File: src/rtl/uart_tx_arbiter.sv
// Round-robin arbiter that shares one uart_tx between two byte requesters.
// Accepts a byte, holds enable until the transmitter reports sending,
// waits for the frame to finish, then enforces an inter-frame gap.
module uart_tx_arbiter #(
    parameter int GAP_CYCLES    = 2,
    parameter int START_TIMEOUT = 16
) (
    input  logic       baud_clk,
    input  logic       reset,
    input  logic       req0_valid,
    input  logic [7:0] req0_data,
    input  logic       req0_parity,
    output logic       req0_ready,
    input  logic       req1_valid,
    input  logic [7:0] req1_data,
    input  logic       req1_parity,
    output logic       req1_ready,
    output logic [7:0] tx_din,
    output logic       tx_parity_bit,
    output logic       tx_enable,
    input  logic       tx_sending,
    output logic       busy,
    output logic       grant_id,
    output logic       timeout_err
);

    localparam int GW = $clog2(GAP_CYCLES) + 1;
    localparam int TW = $clog2(START_TIMEOUT) + 1;
    localparam logic [GW-1:0] GAP_LAST = GW'((GAP_CYCLES > 0) ? GAP_CYCLES - 1 : 0);
    localparam logic [TW-1:0] TO_LAST  = TW'(START_TIMEOUT - 1);

    typedef enum logic [1:0] {S_IDLE, S_START, S_BUSY, S_GAP} state_t;

    state_t        state_q;
    logic          rr_ptr_q;
    logic [GW-1:0] gap_cnt_q;
    logic [TW-1:0] to_cnt_q;
    logic [7:0]    tx_din_q;
    logic          tx_parity_q;
    logic          tx_enable_q;
    logic          busy_q;
    logic          grant_id_q;
    logic          timeout_err_q;

    logic grant_ok;
    logic win1;
    logic accept;

    // Grant only from IDLE, and never while a frame (possibly one left over
    // from before a reset) is still on the line. On contention rr_ptr picks.
    assign grant_ok   = (state_q == S_IDLE) && !tx_sending;
    assign win1       = req1_valid && (!req0_valid || rr_ptr_q);
    assign req0_ready = grant_ok && req0_valid && !win1;
    assign req1_ready = grant_ok && win1;
    assign accept     = req0_ready || req1_ready;

    assign tx_din        = tx_din_q;
    assign tx_parity_bit = tx_parity_q;
    assign tx_enable     = tx_enable_q;
    assign busy          = busy_q;
    assign grant_id      = grant_id_q;
    assign timeout_err   = timeout_err_q;

    // Arbitration FSM with all outputs registered alongside the state.
    always_ff @(posedge baud_clk) begin
        timeout_err_q <= 1'b0;
        if (reset) begin
            state_q     <= S_IDLE;
            rr_ptr_q    <= 1'b0;
            gap_cnt_q   <= '0;
            to_cnt_q    <= '0;
            tx_din_q    <= 8'h00;
            tx_parity_q <= 1'b0;
            tx_enable_q <= 1'b0;
            busy_q      <= 1'b0;
            grant_id_q  <= 1'b0;
        end else begin
            case (state_q)
                S_IDLE: begin
                    if (accept) begin
                        tx_din_q    <= win1 ? req1_data : req0_data;
                        tx_parity_q <= win1 ? req1_parity : req0_parity;
                        grant_id_q  <= win1;
                        rr_ptr_q    <= ~win1;
                        tx_enable_q <= 1'b1;
                        busy_q      <= 1'b1;
                        to_cnt_q    <= '0;
                        state_q     <= S_START;
                    end
                end
                S_START: begin
                    // A rise on the last allowed cycle still counts as a start.
                    if (tx_sending) begin
                        tx_enable_q <= 1'b0;
                        state_q     <= S_BUSY;
                    end else if (to_cnt_q == TO_LAST) begin
                        // Transmitter never answered: drop the byte.
                        tx_enable_q   <= 1'b0;
                        timeout_err_q <= 1'b1;
                        gap_cnt_q     <= '0;
                        if (GAP_CYCLES == 0) begin
                            state_q <= S_IDLE;
                            busy_q  <= 1'b0;
                        end else begin
                            state_q <= S_GAP;
                        end
                    end else begin
                        to_cnt_q <= to_cnt_q + TW'(1);
                    end
                end
                S_BUSY: begin
                    if (!tx_sending) begin
                        gap_cnt_q <= '0;
                        if (GAP_CYCLES == 0) begin
                            state_q <= S_IDLE;
                            busy_q  <= 1'b0;
                        end else begin
                            state_q <= S_GAP;
                        end
                    end
                end
                S_GAP: begin
                    if (gap_cnt_q == GAP_LAST) begin
                        state_q <= S_IDLE;
                        busy_q  <= 1'b0;
                    end else begin
                        gap_cnt_q <= gap_cnt_q + GW'(1);
                    end
                end
                default: begin
                    state_q     <= S_IDLE;
                    tx_enable_q <= 1'b0;
                    busy_q      <= 1'b0;
                end
            endcase
        end
    end

endmodule

File: config.mk
export PLATFORM = ihp-sg13g2
export DESIGN_NAME = uart_tx_arbiter
export DESIGN_NICKNAME = d
export VERILOG_FILES = /design/src/rtl/uart_tx_arbiter.sv
export SDC_FILE = /design/constraint.sdc
export NUM_CORES = 1
export LEC_CHECK = 0
export ABC_AREA = 1
export BUFFER_PORTS_ARGS = -buffer_cell sg13g2_buf_2
export CELL_PAD_IN_SITES_DETAIL_PLACEMENT = 0
export CELL_PAD_IN_SITES_GLOBAL_PLACEMENT = 1
export CORE_MARGIN = 20
export CORE_UTILIZATION = 42
export DETAILED_ROUTE_END_ITERATION = 8
export PLACE_DENSITY_LB_ADDON = 0.1
export SLEW_MARGIN = 40
export SYNTH_ARGS = -nofsm -noshare
export SYNTH_HDL_FRONTEND = slang
export SYNTH_SLANG_ARGS = --single-unit
File: constraint.sdc
create_clock -name baud_clk -period 2.7 [get_ports baud_clk]
set_input_delay 0 -clock baud_clk [delete_from_list [all_inputs] [get_ports baud_clk]]
set_output_delay 0 -clock baud_clk [all_outputs]
set_load 0.03 [all_outputs]
==> summary.md, run 1 <==
| Metric | Value |
|---|---|
| Status | completed |
| Min cycle time layout | 1250 ps |
| DP Area | 2580 um2 |
| Final ANT Viol Nets | 0 |
| Slowest CP cell | o21ai_1 |
| PortBufs | 37 |
| Startpoint types | register |
| Finished Cell Area | 2690 um2 |
| Fmax | 0.798 GHz |
| Final nets | 227 |
| Vias in the first global route | ~1,100 |
| Dpl cells | ~200 |
| Initial Util | roughly 46% |
| Worst Tran Pin Value | 332 ps |
| Vias/cell | 5.24 |
| Clock Sink Count | 23 |
| Critical path's largest stage delay | 320 ps |
| Delay-heaviest family, CP | compound AO/OA/AOI/OAI gates |
| H-tree Lvls | 2 |
| RSZ-0062 raised after global routing | false |
| Share of cells above drive strength 1 | 24.1% |
| Die Area | 12,200 um2 |
| Initial antenna violation count | 0 |
| Power Density | 351 nW/um2 |
| Global-route wire length before repair | 7.06 mm |
| CP Class | register to register |
| Max Slew Vio Count | 0 |
| Most common cell after layout, fill and taps aside | buf_2 |
| Pre-antenna DRT Iters | 4 |
| Core ar. | 4500 um2 |
| Grt ovf | 0 |
| Gr usage total | 5.24% |
| Post-CTS setup buffers | 0 |
| Arr. time, crit path | 1320 ps |
| Total negative setup slack | 0 ps |
| # diodes | 0 |
| Clk root buf | buf_4 |
| Worst path required time | 2770 ps |
| Area Overhead vs Synth | 28.9% |
| 1st-iter DRT viols | 89 |
| CP most frequent cell | o21ai_1 |
| CTS resizes | 0 |
| Fill count | 251 |
| Worst Path Buf+Inv | 3 |
| Routed WL | 4.35 mm |
| Critical Path End Type | register |
| CTS Buffer Depth | 2 |
| Final Setup Violations | 0 |
| Fin crit share | 46.4% |
| Maxcap violations | 0 |
| Syn Area/Cell | 15.4 um2 |
| Reg2Reg Setup Slack | 1450 ps |
| Die W | 111 um |
| Max-fanout violation count | 0 |
| Warnings from Yosys | 1 |
| DRC | 0 |
| CTS tree | built |
| Die H | 111 um |
| Later-pin clock latency in the skew report | 190 ps |
| Synthesized instance count | 136 |
| # IOs | 38 |
| HP Class | input port to register |
| Clock transition at path regs | 40 ps |
| Commonest non-fill, non-tap cells in the layout | buf_2 (37), nand2_1 (23), dfrbpq_1 (23), tiehi (23), a21oi_1 (20) |
| Post-synthesis sequential element count | 23 |
| CTS Buf Count | 5 |
| Leakage power | 125 nW |
| Worst Clk Skew | 6.07 ps |
| CP max FO | 8 |
| Largest net degree at the start of global routing | 9 |
| Detailed placement HPWL | 3.56 mm |
| Row count | 17 |
| Synth unique cells | 25 |
| Routed length per placed instance | 21.4 um |
| Placer Congestion | 0.552 |
| Slew margin rel. | 86.8% |
| Tap Cells | 0 |
| Post-synthesis sequential area ratio | between 50% and 60% |
| Peak supply drop | 2.36 mV |
| Post-Syn Area | 2090 um2 |
| Via count | 1,063 |
| Non-Filler Instances | 203 |
| Total count of hold-check failures in the final report | 0 |
| Worst-path cell chain | inv_2 > a21oi_2 > o21ai_1 > buf_1 > inv_1 > o21ai_1 > a21oi_1 |
[flip-flops by register name, indices dropped and copies added (netlist names)]
register	flops
rr_ptr_q	1
tx_din	8
grant_id	1
tx_enable	1
tx_parity_bit	1
busy	1
to_cnt_q	5
state_q	2
timeout_err	1
gap_cnt_q	2
[final cells by class]
cell class / count / area [um2] / share of cell area [%]
clock buffers: 5 / 72.6 / 2.70
clock inverters: 1 / 5.44 / 0.202
inverters: 15 / 83.5 / 3.10
multi-input cells: 94 / 847 / 31.5
flip-flops and latches: 23 / 1130 / 41.8
tie cells: 23 / 167 / 6.20
repair buffers: 42 / 390 / 14.5
[per-stage QoR]
step | utilization [%] | setup slack, ps | hold slack [ps] | power (mW)
2_1_floorplan | - | 1720 | 60.7 | 0.727
3_3_place_gp | 57.3 | 1530 | 154 | 0.797
3_5_place_dp | 57.3 | 1450 | 158 | 0.805
4_1_cts | 59.8 | 1430 | 13.5 | 0.949
5_1_grt | 59.8 | 1310 | 14.1 | 0.998
6_report | 59.8 | 1450 | 22.4 | 0.944
[final timing paths]
| check | startpoint | to | cells after the start |
|---|---|---|---|
| max | rr_ptr_q$_SDFFE_PP0P_ | tx_parity_bit$_SDFFE_PP0P_ | 7 |
| min | req1_data[7] | tx_din[7]$_SDFFE_PP0P_ | 3 |
| max reg2reg | rr_ptr_q$_SDFFE_PP0P_ | tx_parity_bit$_SDFFE_PP0P_ | 7 |
| min reg2reg | to_cnt_q[4]$_SDFFE_PP0P_ | to_cnt_q[4]$_SDFFE_PP0P_ | 2 |
[report_power, final]
group	switching (mW)	internal, mW
Sequential	0.0228	0.532
Combinational	0.155	0.0884
Clock	0.0770	0.0695
Total	0.255	0.690
[layer usage]
metal	wire length, um	vias to the layer above	global-route usage, %
Metal5	0	-	0
Metal4	30	0	0
Metal3	1810	10	7.50
Metal2	2510	462	14.4
Metal1	-	591	-
[tightest hold or removal path: cells and delay by family]
family                 cells  cell delay [ps]
AOI/OAI and AO/OA          2              120
buffers and inverters      1               60
[cells by family after synthesis]
group,synth area share (%)
AOI/OAI and AO/OA,17.1
DFF,54.0
and+or+nand+nor,23.5
other,0.348
buffers and inverters,5.13
[cells in the mapped netlist, drive strengths merged]
master / n / area share [%]
o21ai: 4 / 1.7
a21oi: 21 / 9.4
nand2: 26 / 9.6
nor2: 10 / 3.6
and3: 1 / 0.61
nor4: 1 / 0.52
nor2b: 5 / 2.3
nand3: 8 / 3.5
buf: 3 / 1.1
a21o: 1 / 0.61
inv: 15 / 4.0
a221oi: 1 / 0.70
tiehi: 1 / 0.35
dfrbpq: 23 / 54
nand4: 1 / 0.52
nor3: 2 / 0.87
nand3b: 1 / 0.61
a22oi: 9 / 4.7
nand2b: 3 / 1.3
[what timing repair did]
action	4_1_cts	5_1_grt
endpoints found under the setup margin	0	0
hold endpoints to repair	4	0
hold buffers	2	0
Note: power is estimated with default switching activity, not from simulation.
==> inputs of run 2 (changes only) <==
--- a/config.mk
+++ b/config.mk
@@ -10,7 +10,7 @@
 export CELL_PAD_IN_SITES_DETAIL_PLACEMENT = 0
 export CELL_PAD_IN_SITES_GLOBAL_PLACEMENT = 1
 export CORE_MARGIN = 20
-export CORE_UTILIZATION = 42
+export CORE_UTILIZATION = 36
 export DETAILED_ROUTE_END_ITERATION = 8
 export PLACE_DENSITY_LB_ADDON = 0.1
 export SLEW_MARGIN = 40
==> constraint.sdc (replaced) <==
create_clock -name baud_clk -period 1.05 [get_ports baud_clk]
set_input_delay 0 -clock baud_clk [delete_from_list [all_inputs] [get_ports baud_clk]]
set_output_delay 0 -clock baud_clk [all_outputs]
set_load 0.03 [all_outputs]
==> summary.md, run 2 (same netlist as run 1, synthesis figures left out) <==
| Metric | Value |
|---|---|
| Die H | 116 um (+5.1%) |
| Largest net degree at the start of global routing | 9 (unchanged) |
| 1st-iter DRT viols | 66 (-26%) |
| Place WS | -58.9 ps (-1510 ps) |
| Vias in the first global route | 1,121 (unchanged) |
| Detailed placement HPWL | 3.55 mm (-0.47%) |
| Reg2reg start | to_cnt_q[0]$_SDFFE_PP0P_ |
| Hold wc startpoint | req0_data[5] |
| # diodes | 0 (unchanged) |
| PortBufs | 37 (unchanged) |
| CTS Buffer Depth | 2 (unchanged) |
| Worst hold endpoint | tx_din[5]$_SDFFE_PP0P_ |
| Routed length per placed instance | 20.1 um (-6.1%) |
| Reg2Reg Setup Slack | 40 ps (-1410 ps) |
| Final nets | 247 (+8.8%) |
| Fmax | 0.988 GHz (+24%) |
| Global-route wire length before repair | 6.80 mm (-3.7%) |
| Non-Filler Instances | 223 (+9.9%) |
| Dpl cells | 203 (+4.1%) |
| Finished Cell Area | 2890 um2 (+7.2%) |
| Critical Path End Type | register |
| Startpoint types | register |
| Arr. time, crit path | 1090 ps (-230 ps) |
| Worst path required time | 1120 ps (-1650 ps) |
| Clk root buf | buf_4 |
| HP Class | input port to register |
| Max Slew Vio Count | 0 (unchanged) |
| Tap Cells | 0 (unchanged) |
| Grt ovf | 0 (unchanged) |
| Status | completed |
| Hold Crit Depth | 3 (unchanged) |
| Slew margin rel. | 92.7% (+6.0 points) |
| CTS tree | built |
| Min cycle time layout | 1010 ps (-241 ps) |
| Worst-path cell chain | nand2_2 > nor2b_2 > nand3_1 > nand2_2 > nand2_2 > o21ai_1 > nand2_1 > nor2_1 |
| Seq pwr share | 56.1% (-2.6 points) |
| Share of cells above drive strength 1 | 27.8% (+3.7 points) |
| Final Setup Violations | 0 (unchanged) |
| Internal power | 1.86 mW (+170%) |
| Commonest non-fill, non-tap cells in the layout | buf_2 (41), nand2_1 (23), tiehi (23) |
| # IOs | 38 (unchanged) |
| Vias/cell | 4.99 (-4.8%) |
| Cells on worst reg2reg path | 8 (+1) |
| Final ANT Viol Nets | 0 (unchanged) |
| Total count of hold-check failures in the final report | 0 (unchanged) |
| Logic pwr share | 29.2% (+3.4 points) |
| Clock transition at path regs | 50 ps (about the same) |
| Fin crit share | 96.4% (+50 points) |
| Die Area | 13,500 um2 (+10%) |
| Initial antenna violation count | 0 (unchanged) |
| Die W | 116 um (+5.1%) |
| Worst Clk Skew | 3.28 ps (-2.79 ps) |
| Critical path's largest stage delay | 210 ps (-110 ps) |
| Peak supply drop | 13.1 mV (+460%) |
| Worst Slack Setup Final | 37.5 ps (-1410 ps) |
| DP Area | 2640 um2 (+2.4%) |
| Worst Tran Pin Value | 182 ps (-150 ps) |
| Row count | 19 (+2) |
| Clock Sink Count | 23 (unchanged) |
| Maxcap violations | 0 (unchanged) |
| DRC | 0 (unchanged) |
| Pre-antenna DRT Iters | 4 (unchanged) |
| Total negative setup slack | 0 ps (unchanged) |
| NetSw | 0.687 mW (+170%) |
| Most common cell after layout, fill and taps aside | buf_2 |
| Sw Share | 27.0% (about the same) |
| Total power | 2.54 mW (+170%) |
| Leakage power | 173 nW (+39%) |
| Max reg flops | 8 (unchanged) |
| H-tree Lvls | 2 (unchanged) |
| Area Overhead vs Synth | 38.2% |
| Core ar. | 5450 um2 (+21%) |
| Initial Util | 38.3% (-8.0 points) |
| CP max FO | 5 (-3) |
| Later-pin clock latency in the skew report | 190 ps (about the same) |
| CP Class | register to register |
| Power Density | 881 nW/um2 (+150%) |
| Clock share of power | 14.7% (-0.8 points) |
| CTS Buf Count | 5 (unchanged) |
| Routed WL | 4.49 mm (+3.2%) |
| Gr usage total | 4.60% (-0.65 points) |
| Max-fanout violation count | 0 (unchanged) |
| Slowest CP cell | dfrbpq_2 |
| Via count | 1,112 (+4.6%) |
| CP most frequent cell | nand2_2 |
| Placer Congestion | 0.531 (-3.9%) |
| RSZ-0062 raised after global routing | true |
| Worst reg2reg endpoint | to_cnt_q[4]$_SDFFE_PP0P_ |
==> run 2: cell types whose count changed in the layout (fill, tap and decap cells not counted), sizes merged <==
| cell | delta |
|---|---|
| buf | +20 |
==> run 2: routing by layer <==
metal,routed length (um),track usage [%],vias to the layer above
Metal5,0,0,-
Metal4,46,0,0
Metal3,1970,7.45,12
Metal2,2470,11.4,471
Metal1,-,-,629
==> run 2: timing repair <==
item / 4_1_cts / 5_1_grt
setup endpoints to repair: 7 / 20
hold endpoints to repair: 4 / 0
gates resized for setup: 2 / 6
pin swaps: 1 / 5
hold buffers: 2 / 0
setup buffers: 3 / 10
==> run 2: worst max-delay path by stage <==
stage	start	endpoint	slack [ps]	cells past startpoint
finish	to_cnt_q[0]$_SDFFE_PP0P_	to_cnt_q[4]$_SDFFE_PP0P_	40	8
detailed placement	to_cnt_q[0]$_SDFFE_PP0P_	to_cnt_q[4]$_SDFFE_PP0P_	-60	8
floorplan	state_q[1]$_SDFFE_PP0P_	tx_din[0]$_SDFFE_PP0P_	70	5
global placement	to_cnt_q[0]$_SDFFE_PP0P_	to_cnt_q[4]$_SDFFE_PP0P_	-30	8
CTS	to_cnt_q[0]$_SDFFE_PP0P_	to_cnt_q[4]$_SDFFE_PP0P_	20	8
global route	to_cnt_q[0]$_SDFFE_PP0P_	to_cnt_q[4]$_SDFFE_PP0P_	-50	8
==> run 2: layout make-up <==
cell class                      count  area [um2]
Clock buffer                        5        72.6
Sequential cell                    23        1130
Tie cell                           23         167
Clock inverter                      1        5.44
Inverter                           15        85.3
Multi-Input combinational cell     94         864
Fill cell                         319        2560
Timing Repair Buffer               62         559
==> run 2: power groups by stage <==
stage,Combinational (mW),Clock [mW],Sequential (mW)
after global routing,0.827,0.420,1.44
after detailed placement,0.684,0,1.44
after CTS,0.703,0.389,1.42
final,0.744,0.374,1.43
after global placement,0.677,0,1.43
after floorplan,0.365,0,1.50
==> run 2: critical path, delay by kind of cell (launching register included) <==
| family | cells | cell delay (ps) |
|---|---|---|
| compound gates | 1 | 70 |
| simple gates | 7 | 620 |
| flops | 1 | 210 |
==> run 2: stage by stage <==
step	utilization, %	hold slack, ps
2_1_floorplan	-	60.7
4_1_cts	51.1	16.9
5_1_grt	53.0	14.8
6_report	53.0	21.6
3_5_place_dp	48.5	161
3_3_place_gp	48.5	159
==> inputs of run 3 (changes only) <==
--- a/config.mk
+++ b/config.mk
@@ -10,7 +10,7 @@
 export CELL_PAD_IN_SITES_DETAIL_PLACEMENT = 0
 export CELL_PAD_IN_SITES_GLOBAL_PLACEMENT = 1
 export CORE_MARGIN = 20
-export CORE_UTILIZATION = 36
+export CORE_UTILIZATION = 35
 export DETAILED_ROUTE_END_ITERATION = 8
 export PLACE_DENSITY_LB_ADDON = 0.1
 export SLEW_MARGIN = 40
==> constraint.sdc (replaced) <==
create_clock -name baud_clk -period 1.05 [get_ports baud_clk]
set_input_delay 0.21 -clock baud_clk [delete_from_list [all_inputs] [get_ports baud_clk]]
set_output_delay 0.21 -clock baud_clk [all_outputs]
set_load 0.03 [all_outputs]
==> summary.md, run 3 (same netlist as run 1, synthesis figures left out) <==
| Metric | Value |
|---|---|
| Status | completed |
| Initial Util | 37.9% (-0.48 points) |
| Initial antenna violation count | 0 (unchanged) |
| Total power | 2.66 mW (+4.7%) |
| Maxcap violations | 0 (unchanged) |
| # IOs | 38 (unchanged) |
| CP Class | register to output port |
| Via count | 1,143 (+2.8%) |
| Row count | 19 (unchanged) |
| Routed length per placed instance | 20.2 um (+0.34%) |
| Routed WL | 4.78 mm (+6.6%) |
| Most common cell after layout, fill and taps aside | buf_2 |
| Critical Path End Type | output port |
| Vias/cell | 4.82 (-3.3%) |
| Area Overhead vs Synth | 45.3% |
| Final Setup Violations | 0 (unchanged) |
| Pre-antenna DRT Iters | 4 (unchanged) |
| Commonest non-fill, non-tap cells in the layout | buf_2 (41), buf_1 (32), tiehi (23) |
| Arr. time, crit path | 810 ps (-280 ps) |
| Slowest CP cell | dfrbpq_1 |
| Dpl cells | 213 (+4.9%) |
| 1st-iter DRT viols | 30 (-55%) |
| Max-fanout violation count | 0 (unchanged) |
| Max Slew Vio Count | 0 (unchanged) |
| Fin util | 55.0% (+2.0 points) |
| Slew margin rel. | 91.9% (-0.85 points) |
| CP max FO | 3 (-2) |
| Critical path's largest stage delay | 180 ps (-30 ps) |
| Max reg flops | 8 (unchanged) |
| Power Density | 878 nW/um2 (-0.38%) |
| Die H | 117 um (+0.93%) |
| Placer Congestion | 0.537 (+1.2%) |
| CTS Buf Count | 5 (unchanged) |
| Worst Clk Skew | 3.77 ps (+0.492 ps) |
| Die Area | 13,700 um2 (+1.9%) |
| Fin crit share | 97.6% (+1.2 points) |
| Hold wc startpoint | reset |
| Grt ovf | 0 (unchanged) |
| H-tree Lvls | 2 (unchanged) |
| Worst-path cell chain | inv_2 > a21oi_2 > buf_8 > nand2_2 > inv_4 > buf_8 |
| CTS tree | built |
| Largest net degree at the start of global routing | 8 (-1) |
| Worst path required time | 840 ps (-280 ps) |
| Die W | 117 um (+0.93%) |
| Cells on worst reg2reg path | 9 (+1) |
| CP most frequent cell | buf_8 |
| Tap Cells | 0 (unchanged) |
| Gr usage total | 4.80% (+0.21 points) |
| Clock Sink Count | 23 (unchanged) |
| Hold Crit Depth | 2 (-1) |
| Clk root buf | buf_4 |
| Leakage power | 166 nW (-4.2%) |
| Worst hold endpoint | busy$_SDFFE_PP0P_ |
| Share of cells above drive strength 1 | 30.0% (+2.2 points) |
| Worst reg2reg endpoint | to_cnt_q[2]$_SDFFE_PP0P_ |
| Clock transition at path regs | 40 ps (about the same) |
| Worst Tran Pin Value | 203 ps (+21.2 ps) |
| Peak supply drop | 6.76 mV (-48%) |
| Startpoint types | register |
| # diodes | 0 (unchanged) |
| RSZ-0062 raised after global routing | true |
| Total count of hold-check failures in the final report | 0 (unchanged) |
| Global-route wire length before repair | 7.21 mm (+6.0%) |
| Min cycle time layout | 1020 ps (+12.3 ps) |
| Core ar. | 5520 um2 (+1.3%) |
| Later-pin clock latency in the skew report | 190 ps (about the same) |
| CTS Buffer Depth | 2 (unchanged) |
| Fmax | 0.976 GHz (-1.2%) |
| Worst Path Buf+Inv | 4 (+4) |
| Detailed placement HPWL | 3.76 mm (+6.0%) |
| Vias in the first global route | 1,144 (+2.1%) |
| Final nets | 261 (+5.7%) |
| Final ANT Viol Nets | 0 (unchanged) |
| Stages on worst setup path | 6 (-2) |
| Reg2Reg Setup Slack | 50 ps (about the same) |
| Setup crit start | rr_ptr_q$_SDFFE_PP0P_ |
| DRC | 0 (unchanged) |
| Reg2reg start | state_q[1]$_SDFFE_PP0P_ |
| PortBufs | 37 (unchanged) |
| Non-Filler Instances | 237 (+6.3%) |
| # hold bufs at CTS | 0 (-2) |
| HP Class | input port to register |
| Delay-heaviest family, CP | buffers and inverters |
[run 3: cell types whose count changed in the layout (fill, tap and decap cells not counted)]
| cell | delta |
|---|---|
| nor2_1 | -2 |
| nand2_1 | -3 |
| nand2_2 | +3 |
| buf_1 | +14 |
| nor2_2 | +2 |
| inv_1 | -1 |
| nor3_2 | +1 |
| nor3_1 | -1 |
| buf_8 | +2 |
| dlygate4sd3_1 | -2 |
| inv_4 | +1 |
[run 3: final cells by class]
type / instances / area (um2)
Fill cell: 340 / 2480
Timing Repair Buffer: 76 / 675
Clock buffer: 5 / 72.6
Multi-Input combinational cell: 94 / 889
Sequential cell: 23 / 1130
Tie cell: 23 / 167
Inverter: 15 / 90.7
Clock inverter: 1 / 5.44
[run 3: worst max-delay path by stage]
stage	endpoint	slack, ps
2_1_floorplan	tx_din[0]$_SDFFE_PP0P_	70
3_3_place_gp	tx_enable$_SDFFE_PP0P_	10
3_5_place_dp	tx_enable$_SDFFE_PP0P_	-30
4_1_cts	to_cnt_q[3]$_SDFFE_PP0P_	0.2
5_1_grt	req0_ready	-40
6_report	req1_ready	30
[run 3: timing repair]
action | 4_1_cts | 5_1_grt
gates resized for setup | 11 | 14
setup buffers | 5 | 15
pin swaps | 3 | 10
setup endpoints to repair | 5 | 17
hold endpoints to repair | 0 | 0
[run 3: power breakdown]
group / switching [mW] / internal [mW]
registers: 0.0560 / 1.37
clock network: 0.196 / 0.179
logic: 0.485 / 0.375
total: 0.737 / 1.93
[run 3: worst reg2reg max path, delay by kind of cell (launching register included)]
kind                   cells  stage delay (ps)
AND/OR/NAND/NOR            5              390
AO/OA/AOI/OAI              1               70
buffers and inverters      3              230
flip-flops                 1              200
[run 3: layer usage]
| metal | part of all wire [%] | up-vias | track usage (%) | wire [um] |
|---|---|---|---|---|
| Metal3 | 44 | 19 | 8.07 | 2090 |
| Metal1 | - | 658 | - | - |
| Metal5 | 0 | - | 0 | 0 |
| Metal2 | 54 | 466 | 11.5 | 2590 |
| Metal4 | 2.2 | 0 | 0 | 104 |
[run 3: through the flow]
| step | hold slack (ps) | setup slack (ps) | TNS (ps) | cell area [um2] |
|---|---|---|---|---|
| finish | 180 | 25.2 | 0 | 3030 |
| CTS | 172 | 0.242 | 0 | 2880 |
| detailed placement | 271 | -34.3 | -102 | 2720 |
| global route | 182 | -37.7 | -190 | 3030 |
| floorplan | 254 | 73.1 | 0 | 2250 |
| global placement | 268 | 11.8 | 0 | 2720 |
